[src/rtl/alu_pkg.sv]
// Shared definitions for the ALU issue/completion controller: opcodes,
// instruction kinds, controller states and default widths.
package alu_pkg;

    localparam int DEF_DATA_W     = 16;
    localparam int DEF_REG_ADDR_W = 3;

    localparam logic [2:0] ALU_ADD  = 3'd0;
    localparam logic [2:0] ALU_SUB  = 3'd1;
    localparam logic [2:0] ALU_OR   = 3'd2;
    localparam logic [2:0] ALU_AND  = 3'd3;
    localparam logic [2:0] ALU_SHL  = 3'd4;
    localparam logic [2:0] ALU_SHR  = 3'd5;
    localparam logic [2:0] ALU_XOR  = 3'd6;
    localparam logic [2:0] ALU_ZERO = 3'd7;

    localparam logic [1:0] KIND_RR  = 2'd0;
    localparam logic [1:0] KIND_CMP = 2'd1;
    localparam logic [1:0] KIND_BEQ = 2'd2;
    localparam logic [1:0] KIND_BNE = 2'd3;

    typedef enum logic [2:0] {
        ST_IDLE,
        ST_ISSUE,
        ST_WAIT,
        ST_CAPTURE,
        ST_WB,
        ST_BR
    } ctrl_state_t;

    // Branches compare by subtraction, so the opcode field is ignored for them.
    function automatic logic [2:0] eff_alu_op(input logic [1:0] kind, input logic [2:0] op);
        return (kind == KIND_BEQ || kind == KIND_BNE) ? ALU_SUB : op;
    endfunction

endpackage

[src/rtl/alu_issue_ctrl_if.sv]
// Instruction, ALU, writeback and branch signals of the issue controller.
// master = controller side, slave = instruction source / ALU / register file.
interface alu_issue_ctrl_if #(
    parameter int DATA_W     = alu_pkg::DEF_DATA_W,
    parameter int REG_ADDR_W = alu_pkg::DEF_REG_ADDR_W
);
    logic                  InstValid;
    logic                  InstReady;
    logic [1:0]            InstKind;
    logic [2:0]            InstAluOp;
    logic [DATA_W-1:0]     InstA;
    logic [DATA_W-1:0]     InstB;
    logic [REG_ADDR_W-1:0] InstDest;
    logic [DATA_W-1:0]     InstImm;

    logic [DATA_W-1:0]     AluA;
    logic [DATA_W-1:0]     AluB;
    logic [2:0]            AluOp;
    logic [DATA_W-1:0]     AluOut;
    logic                  AluZero;

    logic                  WbValid;
    logic                  WbReady;
    logic [DATA_W-1:0]     WbData;
    logic [REG_ADDR_W-1:0] WbDest;

    logic                  BrValid;
    logic                  BrTaken;
    logic [DATA_W-1:0]     BrTarget;
    logic                  ZeroFlag;

    modport master (
        input  InstValid, InstKind, InstAluOp, InstA, InstB, InstDest, InstImm,
        output InstReady,
        output AluA, AluB, AluOp,
        input  AluOut, AluZero,
        output WbValid, WbData, WbDest,
        input  WbReady,
        output BrValid, BrTaken, BrTarget, ZeroFlag
    );

    modport slave (
        output InstValid, InstKind, InstAluOp, InstA, InstB, InstDest, InstImm,
        input  InstReady,
        input  AluA, AluB, AluOp,
        output AluOut, AluZero,
        input  WbValid, WbData, WbDest,
        output WbReady,
        input  BrValid, BrTaken, BrTarget, ZeroFlag
    );

endinterface

[src/rtl/alu_issue_ctrl.sv]
// Issue/completion controller: accepts one instruction, feeds the registered
// ALU, waits out its latency, then writes back or resolves a branch.
//
// state   | meaning
// IDLE    | InstReady high, waiting for an instruction
// ISSUE   | latched operands on the ALU, latency counter loaded
// WAIT    | counting down remaining ALU latency
// CAPTURE | ALU output valid; latch result / Zero and route
// WB      | WbValid held until WbReady
// BR      | one-cycle branch resolution strobe
module alu_issue_ctrl
    import alu_pkg::*;
#(
    parameter int DATA_W      = DEF_DATA_W,
    parameter int REG_ADDR_W  = DEF_REG_ADDR_W,
    parameter int ALU_LATENCY = 1
) (
    input  logic                CLK,
    input  logic                Reset,
    alu_issue_ctrl_if.master    bus
);

    localparam int CNT_W = (ALU_LATENCY > 1) ? $clog2(ALU_LATENCY) : 1;

    ctrl_state_t           state, state_n;
    logic [CNT_W-1:0]      cnt, cnt_n;
    logic                  rdy_q;
    logic [1:0]            kind_q;
    logic [DATA_W-1:0]     a_q;
    logic [DATA_W-1:0]     b_q;
    logic [2:0]            op_q;
    logic [REG_ADDR_W-1:0] dest_q;
    logic [DATA_W-1:0]     imm_q;
    logic [DATA_W-1:0]     result_q;
    logic                  zero_q;
    logic                  accept;

    assign accept = bus.InstValid && rdy_q;

    always_comb begin
        state_n = state;
        cnt_n   = cnt;
        case (state)
            ST_IDLE: begin
                if (accept) state_n = ST_ISSUE;
            end
            ST_ISSUE: begin
                cnt_n = CNT_W'(ALU_LATENCY - 1);
                if (ALU_LATENCY > 1) state_n = ST_WAIT;
                else                 state_n = ST_CAPTURE;
            end
            ST_WAIT: begin
                cnt_n = cnt - CNT_W'(1);
                if (cnt == CNT_W'(1)) state_n = ST_CAPTURE;
            end
            ST_CAPTURE: begin
                case (kind_q)
                    KIND_RR:  state_n = (dest_q != '0) ? ST_WB : ST_IDLE;
                    KIND_CMP: state_n = ST_IDLE;
                    default:  state_n = ST_BR;
                endcase
            end
            ST_WB: begin
                if (bus.WbReady) state_n = ST_IDLE;
            end
            ST_BR: begin
                state_n = ST_IDLE;
            end
            default: state_n = ST_IDLE;
        endcase
    end

    always_ff @(posedge CLK) begin
        if (Reset) begin
            state    <= ST_IDLE;
            cnt      <= '0;
            rdy_q    <= 1'b0;
            kind_q   <= '0;
            a_q      <= '0;
            b_q      <= '0;
            op_q     <= '0;
            dest_q   <= '0;
            imm_q    <= '0;
            result_q <= '0;
            zero_q   <= 1'b0;
        end else begin
            state <= state_n;
            cnt   <= cnt_n;
            // Ready is registered so it stays low for the whole reset window.
            rdy_q <= (state_n == ST_IDLE);
            if (state == ST_IDLE && accept) begin
                kind_q <= bus.InstKind;
                a_q    <= bus.InstA;
                b_q    <= bus.InstB;
                op_q   <= eff_alu_op(bus.InstKind, bus.InstAluOp);
                dest_q <= bus.InstDest;
                imm_q  <= bus.InstImm;
            end
            if (state == ST_CAPTURE) begin
                result_q <= bus.AluOut;
                if (kind_q != KIND_RR) zero_q <= bus.AluZero;
            end
        end
    end

    assign bus.InstReady = rdy_q;
    assign bus.AluA      = a_q;
    assign bus.AluB      = b_q;
    assign bus.AluOp     = op_q;
    assign bus.WbValid   = (state == ST_WB);
    assign bus.WbData    = result_q;
    assign bus.WbDest    = dest_q;
    assign bus.BrValid   = (state == ST_BR);
    assign bus.BrTaken   = (state == ST_BR) && ((kind_q == KIND_BEQ) ? zero_q : !zero_q);
    assign bus.BrTarget  = imm_q;
    assign bus.ZeroFlag  = zero_q;

endmodule

[src/flat_wrapper.sv]
// flat-port wrapper written by rule: the top's interface ports become plain ports
module alu_issue_ctrl_flat import alu_pkg::*;
#(
    parameter int DATA_W      = DEF_DATA_W,
    parameter int REG_ADDR_W  = DEF_REG_ADDR_W,
    parameter int ALU_LATENCY = 1
)
  (CLK, Reset, bus_InstValid, bus_InstKind, bus_InstAluOp, bus_InstA, bus_InstB, bus_InstDest, bus_InstImm, bus_InstReady, bus_AluA, bus_AluB, bus_AluOp, bus_AluOut, bus_AluZero, bus_WbValid, bus_WbData, bus_WbDest, bus_WbReady, bus_BrValid, bus_BrTaken, bus_BrTarget, bus_ZeroFlag);
  alu_issue_ctrl_if #(.DATA_W(DATA_W), .REG_ADDR_W(REG_ADDR_W)) bus_i ();
  input  logic CLK;
  input  logic Reset;
  input wire logic [$bits(bus_i.InstValid)-1:0] bus_InstValid;
  input wire logic [$bits(bus_i.InstKind)-1:0] bus_InstKind;
  input wire logic [$bits(bus_i.InstAluOp)-1:0] bus_InstAluOp;
  input wire logic [$bits(bus_i.InstA)-1:0] bus_InstA;
  input wire logic [$bits(bus_i.InstB)-1:0] bus_InstB;
  input wire logic [$bits(bus_i.InstDest)-1:0] bus_InstDest;
  input wire logic [$bits(bus_i.InstImm)-1:0] bus_InstImm;
  output wire logic [$bits(bus_i.InstReady)-1:0] bus_InstReady;
  output wire logic [$bits(bus_i.AluA)-1:0] bus_AluA;
  output wire logic [$bits(bus_i.AluB)-1:0] bus_AluB;
  output wire logic [$bits(bus_i.AluOp)-1:0] bus_AluOp;
  input wire logic [$bits(bus_i.AluOut)-1:0] bus_AluOut;
  input wire logic [$bits(bus_i.AluZero)-1:0] bus_AluZero;
  output wire logic [$bits(bus_i.WbValid)-1:0] bus_WbValid;
  output wire logic [$bits(bus_i.WbData)-1:0] bus_WbData;
  output wire logic [$bits(bus_i.WbDest)-1:0] bus_WbDest;
  input wire logic [$bits(bus_i.WbReady)-1:0] bus_WbReady;
  output wire logic [$bits(bus_i.BrValid)-1:0] bus_BrValid;
  output wire logic [$bits(bus_i.BrTaken)-1:0] bus_BrTaken;
  output wire logic [$bits(bus_i.BrTarget)-1:0] bus_BrTarget;
  output wire logic [$bits(bus_i.ZeroFlag)-1:0] bus_ZeroFlag;
  assign bus_i.InstValid = bus_InstValid;
  assign bus_i.InstKind = bus_InstKind;
  assign bus_i.InstAluOp = bus_InstAluOp;
  assign bus_i.InstA = bus_InstA;
  assign bus_i.InstB = bus_InstB;
  assign bus_i.InstDest = bus_InstDest;
  assign bus_i.InstImm = bus_InstImm;
  assign bus_InstReady = bus_i.InstReady;
  assign bus_AluA = bus_i.AluA;
  assign bus_AluB = bus_i.AluB;
  assign bus_AluOp = bus_i.AluOp;
  assign bus_i.AluOut = bus_AluOut;
  assign bus_i.AluZero = bus_AluZero;
  assign bus_WbValid = bus_i.WbValid;
  assign bus_WbData = bus_i.WbData;
  assign bus_WbDest = bus_i.WbDest;
  assign bus_i.WbReady = bus_WbReady;
  assign bus_BrValid = bus_i.BrValid;
  assign bus_BrTaken = bus_i.BrTaken;
  assign bus_BrTarget = bus_i.BrTarget;
  assign bus_ZeroFlag = bus_i.ZeroFlag;
  alu_issue_ctrl #(.DATA_W(DATA_W), .REG_ADDR_W(REG_ADDR_W), .ALU_LATENCY(ALU_LATENCY)) u_core (.CLK(CLK), .Reset(Reset), .bus(bus_i));
endmodule
[config.mk]
export PLATFORM = asap7
export DESIGN_NAME = alu_issue_ctrl_flat
export DESIGN_NICKNAME = d
export VERILOG_FILES = /design/src/rtl/alu_pkg.sv /design/src/rtl/alu_issue_ctrl_if.sv /design/src/rtl/alu_issue_ctrl.sv /design/src/flat_wrapper.sv
export SDC_FILE = /design/constraint.sdc
export NUM_CORES = 1
export LEC_CHECK = 0
export BUFFER_PORTS_ARGS = -buffer_cell BUFx3_ASAP7_75t_R
export CAP_MARGIN = 20
export CORE_AREA = 2 2 16.6 16.8
export CORNER = WC
export DETAILED_ROUTE_END_ITERATION = 10
export DIE_AREA = 0 0 18.6 18.8
export HOLD_SLACK_MARGIN = 2.0
export PLACE_DENSITY_LB_ADDON = 0.12
export REMOVE_ABC_BUFFERS = 1
export SLEW_MARGIN = 40
export SYNTH_ARGS = -nofsm -noshare
export SYNTH_HDL_FRONTEND = slang
export SYNTH_SLANG_ARGS = --single-unit
[constraint.sdc]
# times in ps, capacitances in fF
create_clock -name CLK -period 490 [get_ports CLK]
set_input_delay 73.5 -clock CLK [delete_from_list [all_inputs] [get_ports CLK]]
set_output_delay 73.5 -clock CLK [all_outputs]
set_load 2 [all_outputs]
[asap7_excerpts/config.mk]
# From asap7/config.mk (excerpt)
# The design's config.mk overrides what is set with ?=.
export DONT_USE_CELLS          = *x1p*_ASAP7* *xp*_ASAP7*
export DONT_USE_CELLS          += SDF* ICG*
export PLACE_DENSITY ?= 0.60
export MIN_ROUTING_LAYER       ?= M2
export MIN_CLK_ROUTING_LAYER   ?= M4
export MAX_ROUTING_LAYER       ?= M7
[asap7_excerpts/tech.lef]
# From asap7/lef/asap7_tech_1x_201209.lef (excerpt)
LAYER M2
  TYPE ROUTING ;
  DIRECTION HORIZONTAL ;
  WIDTH 0.018 ;
  PITCH 0.045 0.036 ;
END M2
LAYER M3
  TYPE ROUTING ;
  DIRECTION VERTICAL ;
  PITCH 0.036 ;
  WIDTH 0.018 ;
END M3
LAYER M4
  TYPE ROUTING ;
  DIRECTION HORIZONTAL ;
  PITCH 0.048 ;
  WIDTH 0.024 ;
END M4
LAYER M5
  TYPE ROUTING ;
  DIRECTION VERTICAL ;
  PITCH 0.048 ;
  WIDTH 0.024 ;
END M5
LAYER M6
  TYPE ROUTING ;
  DIRECTION HORIZONTAL ;
  PITCH 0.064 ;
  WIDTH 0.032 ;
END M6
LAYER M7
  TYPE ROUTING ;
  DIRECTION VERTICAL ;
  PITCH 0.064 ;
  WIDTH 0.032 ;
  TYPE ROUTING ;
  DIRECTION VERTICAL ;
END M7
# From asap7/lef/asap7sc7p5t_28_R_1x_220121a.lef (excerpt)
SITE asap7sc7p5t
  CLASS CORE ;
  SIZE 0.054 BY 0.270 ;
END asap7sc7p5t
[asap7_excerpts/setRC.tcl]
# From asap7/setRC.tcl (excerpt)
# Resistance in kohm and capacitance in fF, per um of wire. Final timing uses extracted values instead.
set_layer_rc -layer M2 -resistance 4.62311E-02 -capacitance 1.84542E-01
set_layer_rc -layer M3 -resistance 3.63251E-02 -capacitance 1.53955E-01
set_layer_rc -layer M4 -resistance 2.03083E-02 -capacitance 1.89434E-01
set_layer_rc -layer M5 -resistance 1.93005E-02 -capacitance 1.71593E-01
set_layer_rc -layer M6 -resistance 1.18619E-02 -capacitance 1.76146E-01
set_layer_rc -layer M7 -resistance 1.25311E-02 -capacitance 1.47030E-01
set_wire_rc -signal -resistance 3.23151E-02 -capacitance 1.73323E-01
set_wire_rc -clock -resistance 5.13971E-02 -capacitance 1.44549E-01
[asap7_excerpts/cells.lib]
/* Parts of the Liberty data used for synthesis and timing (excerpt, values as in the source).
   Cells: for some kinds of gate, the type with the most instances after synthesis. Some cells of
   the worst setup path after synthesis are included. Delay tables are given for some arcs of that
   path. Units and nominal conditions, the same in each file, are given once. Everything else is
   left out. */
/* asap7/lib/NLDM/asap7sc7p5t_INVBUF_RVT_SS_nldm_220122.lib.gz */
library (asap7sc7p5t_INVBUF_RVT_SS_nldm_211120) {
  delay_model : table_lookup;
  capacitive_load_unit (1,ff);
  leakage_power_unit : "1pW";
  time_unit : "1ps";
  voltage_unit : "1V";
  nom_temperature : 100;
  nom_voltage : 0.63;
  operating_conditions (PVT_0P63V_100C) {
    process : 1;
    temperature : 100;
    voltage : 0.63;
  }
  lu_table_template (delay_template_7x7_x1) {
    variable_1 : input_net_transition;
    variable_2 : total_output_net_capacitance;
  }
  cell (BUFx6f_ASAP7_75t_R) {
    area : 0.1458;
    pin (Y) {
      direction : output;
      function : "A";
      timing () {
        related_pin : "A";
        timing_sense : positive_unate;
        timing_type : combinational;
        cell_fall (delay_template_7x7_x1) {
          index_1 ("5, 10, 20, 40, 80, 160, 320");
          index_2 ("2.88, 5.76, 11.52, 23.04, 46.08, 92.16, 184.32");
          values ( \
            "23.4347, 26.8166, 32.4494, 42.4492, 61.4884, 99.0754, 174.014", \
            "25.3251, 28.6431, 34.2268, 44.2316, 63.2571, 100.827, 175.808", \
            "28.8082, 32.1925, 37.8381, 47.8333, 66.8814, 104.484, 179.415", \
            "35.6888, 39.0962, 44.7122, 54.6717, 73.7153, 111.175, 186.126", \
            "45.8207, 49.4843, 55.4354, 65.6246, 84.6795, 122.125, 197.015", \
            "59.1864, 63.2342, 69.599, 80.1976, 99.4632, 136.81, 211.456", \
            "76.2117, 80.7925, 87.8708, 99.0524, 118.571, 156.154, 230.7" \
          );
        }
      }
    }
    pin (A) {
      direction : input;
      capacitance : 1.11924;
      rise_capacitance : 1.11924;
      fall_capacitance : 1.11802;
    }
  }
  cell (INVx1_ASAP7_75t_R) {
    area : 0.04374;
    leakage_power () {
      value : 707.158;
    }
    pin (Y) {
      direction : output;
      function : "!A";
    }
    pin (A) {
      direction : input;
      capacitance : 0.578766;
      rise_capacitance : 0.578766;
      fall_capacitance : 0.578112;
    }
  }
}
/* asap7/lib/NLDM/asap7sc7p5t_OA_RVT_SS_nldm_211120.lib.gz */
library (asap7sc7p5t_OA_RVT_SS_nldm_211120) {
  cell (OA211x2_ASAP7_75t_R) {
    area : 0.11664;
    leakage_power () {
      value : 2244.72;
    }
    pin (Y) {
      direction : output;
      function : "(A1 * B * C) + (A2 * B * C)";
    }
    pin (A1) {
      direction : input;
      capacitance : 0.452518;
      rise_capacitance : 0.450054;
      fall_capacitance : 0.452518;
    }
    pin (A2) {
      direction : input;
      capacitance : 0.481403;
      rise_capacitance : 0.481403;
      fall_capacitance : 0.480953;
    }
    pin (B) {
      direction : input;
      capacitance : 0.364942;
      rise_capacitance : 0.364942;
      fall_capacitance : 0.359935;
    }
    pin (C) {
      direction : input;
      capacitance : 0.375156;
      rise_capacitance : 0.375156;
      fall_capacitance : 0.368269;
    }
  }
}
/* asap7/lib/NLDM/asap7sc7p5t_SEQ_RVT_SS_nldm_220123.lib */
library (asap7sc7p5t_SEQ_RVT_SS_nldm_220123) {
  cell (DFFHQNx1_ASAP7_75t_R) {
    area : 0.2916;
    leakage_power () {
      value : 3148.24;
    }
    pin (QN) {
      direction : output;
      function : "IQN";
    }
    pin (CLK) {
      direction : input;
      capacitance : 0.446638;
      rise_capacitance : 0.446567;
      fall_capacitance : 0.446638;
    }
    pin (D) {
      direction : input;
      capacitance : 0.524726;
      rise_capacitance : 0.524726;
      fall_capacitance : 0.518657;
    }
    ff (IQN,IQNN) {
      clocked_on : "CLK";
      next_state : "!D";
    }
  }
}
/* asap7/lib/NLDM/asap7sc7p5t_SIMPLE_RVT_SS_nldm_211120.lib.gz */
library (asap7sc7p5t_SIMPLE_RVT_SS_nldm_211120) {
  lu_table_template (delay_template_7x7_x1) {
    variable_1 : input_net_transition;
    variable_2 : total_output_net_capacitance;
  }
  cell (NAND2x2_ASAP7_75t_R) {
    area : 0.1458;
    pin (Y) {
      direction : output;
      function : "(!A) + (!B)";
      timing () {
        related_pin : "B";
        timing_sense : negative_unate;
        timing_type : combinational;
        cell_fall (delay_template_7x7_x1) {
          index_1 ("5, 10, 20, 40, 80, 160, 320");
          index_2 ("1.44, 2.88, 5.76, 11.52, 23.04, 46.08, 92.16");
          values ( \
            "9.21725, 12.5291, 18.8597, 31.5327, 56.8302, 107.383, 208.435", \
            "10.9259, 14.2181, 20.6181, 33.2933, 58.5774, 109.14, 210.276", \
            "13.8464, 17.4987, 23.9014, 36.5206, 61.8647, 112.314, 213.24", \
            "17.7914, 22.8616, 30.7435, 43.6297, 68.6859, 118.899, 220.046", \
            "22.7876, 29.7979, 40.5806, 56.8389, 82.6323, 133.082, 233.875", \
            "28.6457, 38.2814, 53.3869, 76.0284, 109.18, 160.204, 261.808", \
            "35.0724, 48.1338, 69.0959, 100.11, 145.149, 214.26, 319.426" \
          );
        }
      }
    }
    pin (A) {
      direction : input;
      capacitance : 1.79122;
      rise_capacitance : 1.79122;
      fall_capacitance : 1.73033;
    }
    pin (B) {
      direction : input;
      capacitance : 1.91095;
      rise_capacitance : 1.91095;
      fall_capacitance : 1.90864;
    }
  }
  cell (OR2x2_ASAP7_75t_R) {
    area : 0.08748;
    pin (Y) {
      direction : output;
      function : "(A) + (B)";
      timing () {
        related_pin : "B";
        timing_sense : positive_unate;
        timing_type : combinational;
        cell_fall (delay_template_7x7_x1) {
          index_1 ("5, 10, 20, 40, 80, 160, 320");
          index_2 ("1.44, 2.88, 5.76, 11.52, 23.04, 46.08, 92.16");
          values ( \
            "34.7275, 39.9326, 48.5445, 63.5951, 92.0088, 148.013, 259.644", \
            "35.9717, 41.1937, 49.8034, 64.8681, 93.2879, 149.302, 260.933", \
            "38.7949, 44.0292, 52.6406, 67.7275, 96.1593, 152.161, 263.814", \
            "45.0362, 50.2291, 58.7949, 73.7992, 102.232, 158.231, 269.898", \
            "54.9314, 60.3567, 69.2034, 84.3822, 112.741, 168.696, 280.325", \
            "68.0099, 73.7412, 82.8681, 98.4139, 127.151, 182.829, 294.345", \
            "84.452, 90.7767, 100.509, 116.217, 145.016, 201.208, 313.146" \
          );
        }
      }
    }
    pin (A) {
      direction : input;
      capacitance : 0.473034;
      rise_capacitance : 0.464643;
      fall_capacitance : 0.473034;
    }
    pin (B) {
      direction : input;
      capacitance : 0.486821;
      rise_capacitance : 0.486821;
      fall_capacitance : 0.485815;
    }
  }
}
* The excerpt's cells in the synthesized netlist *
cells by type
  cell                           number  area of all instances (µm²)
  DFFHQNx1                       78      22.745
  INVx1                          78      3.412
  OA211x2                        72      8.398
  OR2x2                          53      4.636
  BUFx6f                         4       0.583
  NAND2x2                        1       0.146
  types not in the excerpt (17)  146     12.393
  all cells                      432     52.313

* Worst setup path after synthesis, arc by arc *
OpenSTA, ideal clock, no wires.

start of the path
  path type = register to register
  launch clock arrival = 0.0 ps

arcs
  cell      arc        edge in and out  input slew (ps)  fanout  output load (fF)  arc delay (ps)
  DFFHQNx1  CLK to QN  rise to rise     0.0              1       0.95              69.5
  BUFx4f    A to Y     rise to rise     31.6             10      7.33              40.5
  NAND2x2   B to Y     rise to fall     32.1             3       2.47              19.5
  OR4x1     D to Y     fall to fall     21.5             3       2.13              71.1
  BUFx6f    A to Y     fall to fall     36.8             10      6.75              39.0
  BUFx6f    A to Y     fall to fall     19.1             10      4.86              30.8
  OR2x2     B to Y     fall to fall     15.5             1       0.36              33.6
  OA211x2   B to Y     fall to fall     12.2             1       0.59              51.4
  BUFx3     A to Y     fall to fall     20.1             1       0.52              28.0

end of the path
  arrival = 383.3 ps
  required time = 481.8 ps
  setup slack = 98.4 ps

==> results by stage <==
Run status:
- The flow ran to the end, and the final reports show no timing, DRC or antenna violations.

Placement:
- The last weighted congestion value of the routability-driven placer is 0.5317.
- The number of port buffers is 151.
- After legalization and detailed placement, the total HPWL measured 989.1 um.
- The number of placed cells counting well taps is 601.

Cells and area:
- The most common cell after layout, fill and taps aside is BUFx3.
- Leaving out fill and tap cells, the most frequent cells in the layout are BUFx3, DFFHQNx1, INVx1.
- The number of nets in the finished design is 583.
- The antenna diode instance count is 0.
- Of the cells placed in the final design, the portion with a size suffix greater than 1 is 0.6106.
- At the end of the flow the core is filled with cells to 0.3035.
- The non-filler instance count after layout is 619.
- The area growth from synthesis to layout is 22.85%.

Detailed routing:
- The count of unresolved DRC violations after routing is 0.
- After detailed routing, the wire length on M2 is 517 um.
- Signal routing reaches up to M5.
- Summing over every cut layer, the via total after detailed routing is 3524.
- The number of nets with antenna violations after routing is 0.
- The total iterations of the first detailed-routing run is 3.
- The M4 wire length is 228 um.
- The routed via count divided by cell count is 5.693.
- The final wirelength is 1.310 mm.
- After detailed routing, the average wire length per cell comes to 2.116 um.
- The number of DRC markers in iteration 0 is 55.
- The routed design uses 457 um of M3 wire.

Synth:
- Averaged over all synthesized cells, the footprint is 0.1211 um2.
- Counting every instance in the synthesized netlist gives 432.
- The main combinational cell family by area after synthesis is buffers and inverters.
- Of the post-synthesis cell area, the dominant cell type holds 0.4348.
- The unique cell type count in the Yosys netlist is 23.
- Of the total synthesized cell area, the portion taken by full adders, half adders and majority gates is 0.
- The total of warnings raised by yosys is 1.
- The register bit count reported by yosys is 78.
- The leading register cell type out of synthesis is DFFHQNx1.
- The area fraction in compound gates after synthesis is 0.1853.
- The sequential area share after synthesis is 0.4348.
- The cell area that synthesis handed to floorplanning was 52.31 um2.
- The share of async-settable or async-resettable flops after synthesis is 0.
- Of the total synthesized cell area, the portion taken by XOR and XNOR cells is 0.003066.
- The cell taking the most area after synthesis is DFFHQNx1.
- The area fraction in and, or, nand and nor cells after synthesis is 0.1600.
- Ranked by total cell area, the synthesized netlist is headed by DFFHQNx1, OA211x2, OR2x2.

Job:
- The max capacitance violation total is 0.

Floorplanning:
- The site row count is 54.
- The effective utilization at floorplan is 0.2470.
- The die is 18.80 um tall.
- The die covers 349.7 um2.
- For this design the top-level I/O count stands at 152.
- The floorplan die width is 18.60 um.
- After floorplanning, the core was sized to cover 211.8 um2.

Worst setup path:
- Of all nets on the critical path, the largest fanout is 8.
- STA puts the critical path data required time at 417 ps.
- STA classifies the critical path endpoint as a primary output.
- By startpoint and endpoint, the worst setup path is classified as flop to primary output.
- The arrival time at the worst endpoint is 383 ps.
- The kind of start point of the critical path is a flop.

Hold path:
- The worst min-delay path class is input port to flop.

GRT:
- The via count of the first global-routing pass is 3440.
- The maximum number of pins on one net before global-route repair is 58.
- Summed over all layers, the global routing overflow is 0.
- In the global route stage, overall resource usage came out at 0.04514.
- The wire length of the first global-routing pass is 1.949 mm.

Timing:
- The relative slew slack is 0.5460.
- Setup repair after global routing left no endpoint under its margin.
- The hold violation total from the final report is 0.
- The final max-slew violation count was 0.
- Hold timing on the final database bottoms out at a slack of 9.452 ps.
- At the pin with the least slew margin, the transition time is 145.3 ps.
- The total negative setup slack is 0 ps.
- The peak clock frequency supported by timing is 2193 MHz.
- The minimum period implied by the final worst setup slack is 456.0 ps.
- Dividing the final minimum period by the clock period gives 0.9307.
- The number of endpoints failing setup at the final stage is 0.
- For the final database, setup skew stands at 6.235 ps.

Power:
- For this design the ratio of total power to cell area is 8105 mW/mm2.
- The total power draw is 0.0005209 W.
- The leakage power summed over all cells is 976.2 nW.
- The peak supply drop is 1911 uV.

Clocking:
- The source-to-sink clock delay at the later pin of the worst-skew pair is 93 ps.
- The H-tree generated during clock tree synthesis spans 3 levels.
- The clock tree from TritonCTS is built.
- The post-CTS resize count is 0.
- The buffer cell driving the clock tree root is BUFx4.
- The TritonCTS sink count is 78.
- The clock-pin slew reported for the worst setup and hold paths after clock tree synthesis is 39 ps.
- The number of clock buffers added by TritonCTS is 9.
- The maximum clock path buffer count is 2.
-- critical path, stage by stage, from the launching register on --
cell      delay, ps
DFFHQNx1         94
BUFx2            55
INVx1            29
AND3x1           47
OA21x2           35
BUFx3            27
-- worst paths after layout --
| kind | startpoint | to | slack, ps | depth (start not counted) |
|---|---|---|---|---|
| min reg2reg | u_core.bus.ZeroFlag$_SDFFE_PP0P_ | u_core.bus.ZeroFlag$_SDFFE_PP0P_ | 86 | 1 |
| min | bus_AluZero | u_core.bus.ZeroFlag$_SDFFE_PP0P_ | 9 | 3 |
| max reg2reg | u_core.state[2]$_SDFF_PP0_ | u_core.bus.AluA[8]$_SDFFE_PP0P_ | 66 | 5 |
| max | u_core.state[0]$_SDFF_PP0_ | bus_BrTaken | 34 | 5 |
-- stage by stage --
stage | setup slack [ps] | area [um2]
2_1_floorplan | -36.06 | 44.44
3_3_place_gp | 78.03 | 61.44
3_5_place_dp | 76.14 | 61.44
4_1_cts | 11.92 | 64.20
5_1_grt | 15.50 | 64.27
6_report | 33.97 | 64.27
-- cells by family (layout without fill, tap and decap cells) --
kind of cell,after synthesis,count (layout)
and+or+nand+nor,94,94
buffers and inverters,176,255
xor gates and xnor gates,1,1
DFF,78,78
AOI/OAI and AO/OA,83,83
-- registers in the layout, indices dropped and copies added (netlist names) --
name and count:
u_core.bus.AluOp 3, u_core.bus.AluA 16, u_core.bus.ZeroFlag 1, u_core.bus.WbDest 3, u_core.bus.AluB 16, u_core.state 3, u_core.bus.BrTarget 16, u_core.kind_q 2
u_core.bus.WbData 16, u_core.cnt 1, u_core.bus.InstReady 1
-- cell usage after synthesis, types with 2 or more instances --
library cell,number
OR4x1,3
OR2x2,53
OA211x2,72
NOR2x1,3
BUFx3,32
AND2x2,2
DFFHQNx1,78
AOI211x1,2
OR3x1,3
AOI21x1,3
AND3x1,8
INVx1,78
BUFx6f,4
NAND2x1,19
BUFx2,60
OA21x2,5
-- final cells by class --
class	count	area, um2
clock inverters	1	0.1021
fillers	1000	147.5
clock buffers	15	2.581
flip-flops and latches	78	22.74
repair buffers	160	13.98
multi-input cells	178	18.23
inverters	79	3.485
well taps	108	3.149
-- per-layer routing --
metal | GRT usage | up-vias
M3 | 0.06674 | 239
M7 | 0 | -
M1 | - | 1450
M2 | 0.09370 | 1752
M4 | 0.04250 | 83
M6 | 0 | 0
M5 | 0.02494 | 0
-- where the power goes --
group	internal (W)	switching [W]
clock	0.0000846	0.0000545
combinational	0.0000906	0.0000762
sequential	0.000201	0.0000125
total	0.000377	0.000143
-- repair_timing --
action,CTS,global route
setup endpoints to repair,0,1
hold buffers,1,0
setup buffers,0,1
hold endpoints to repair,3,0
Note: power is estimated with default switching activity, not from simulation.
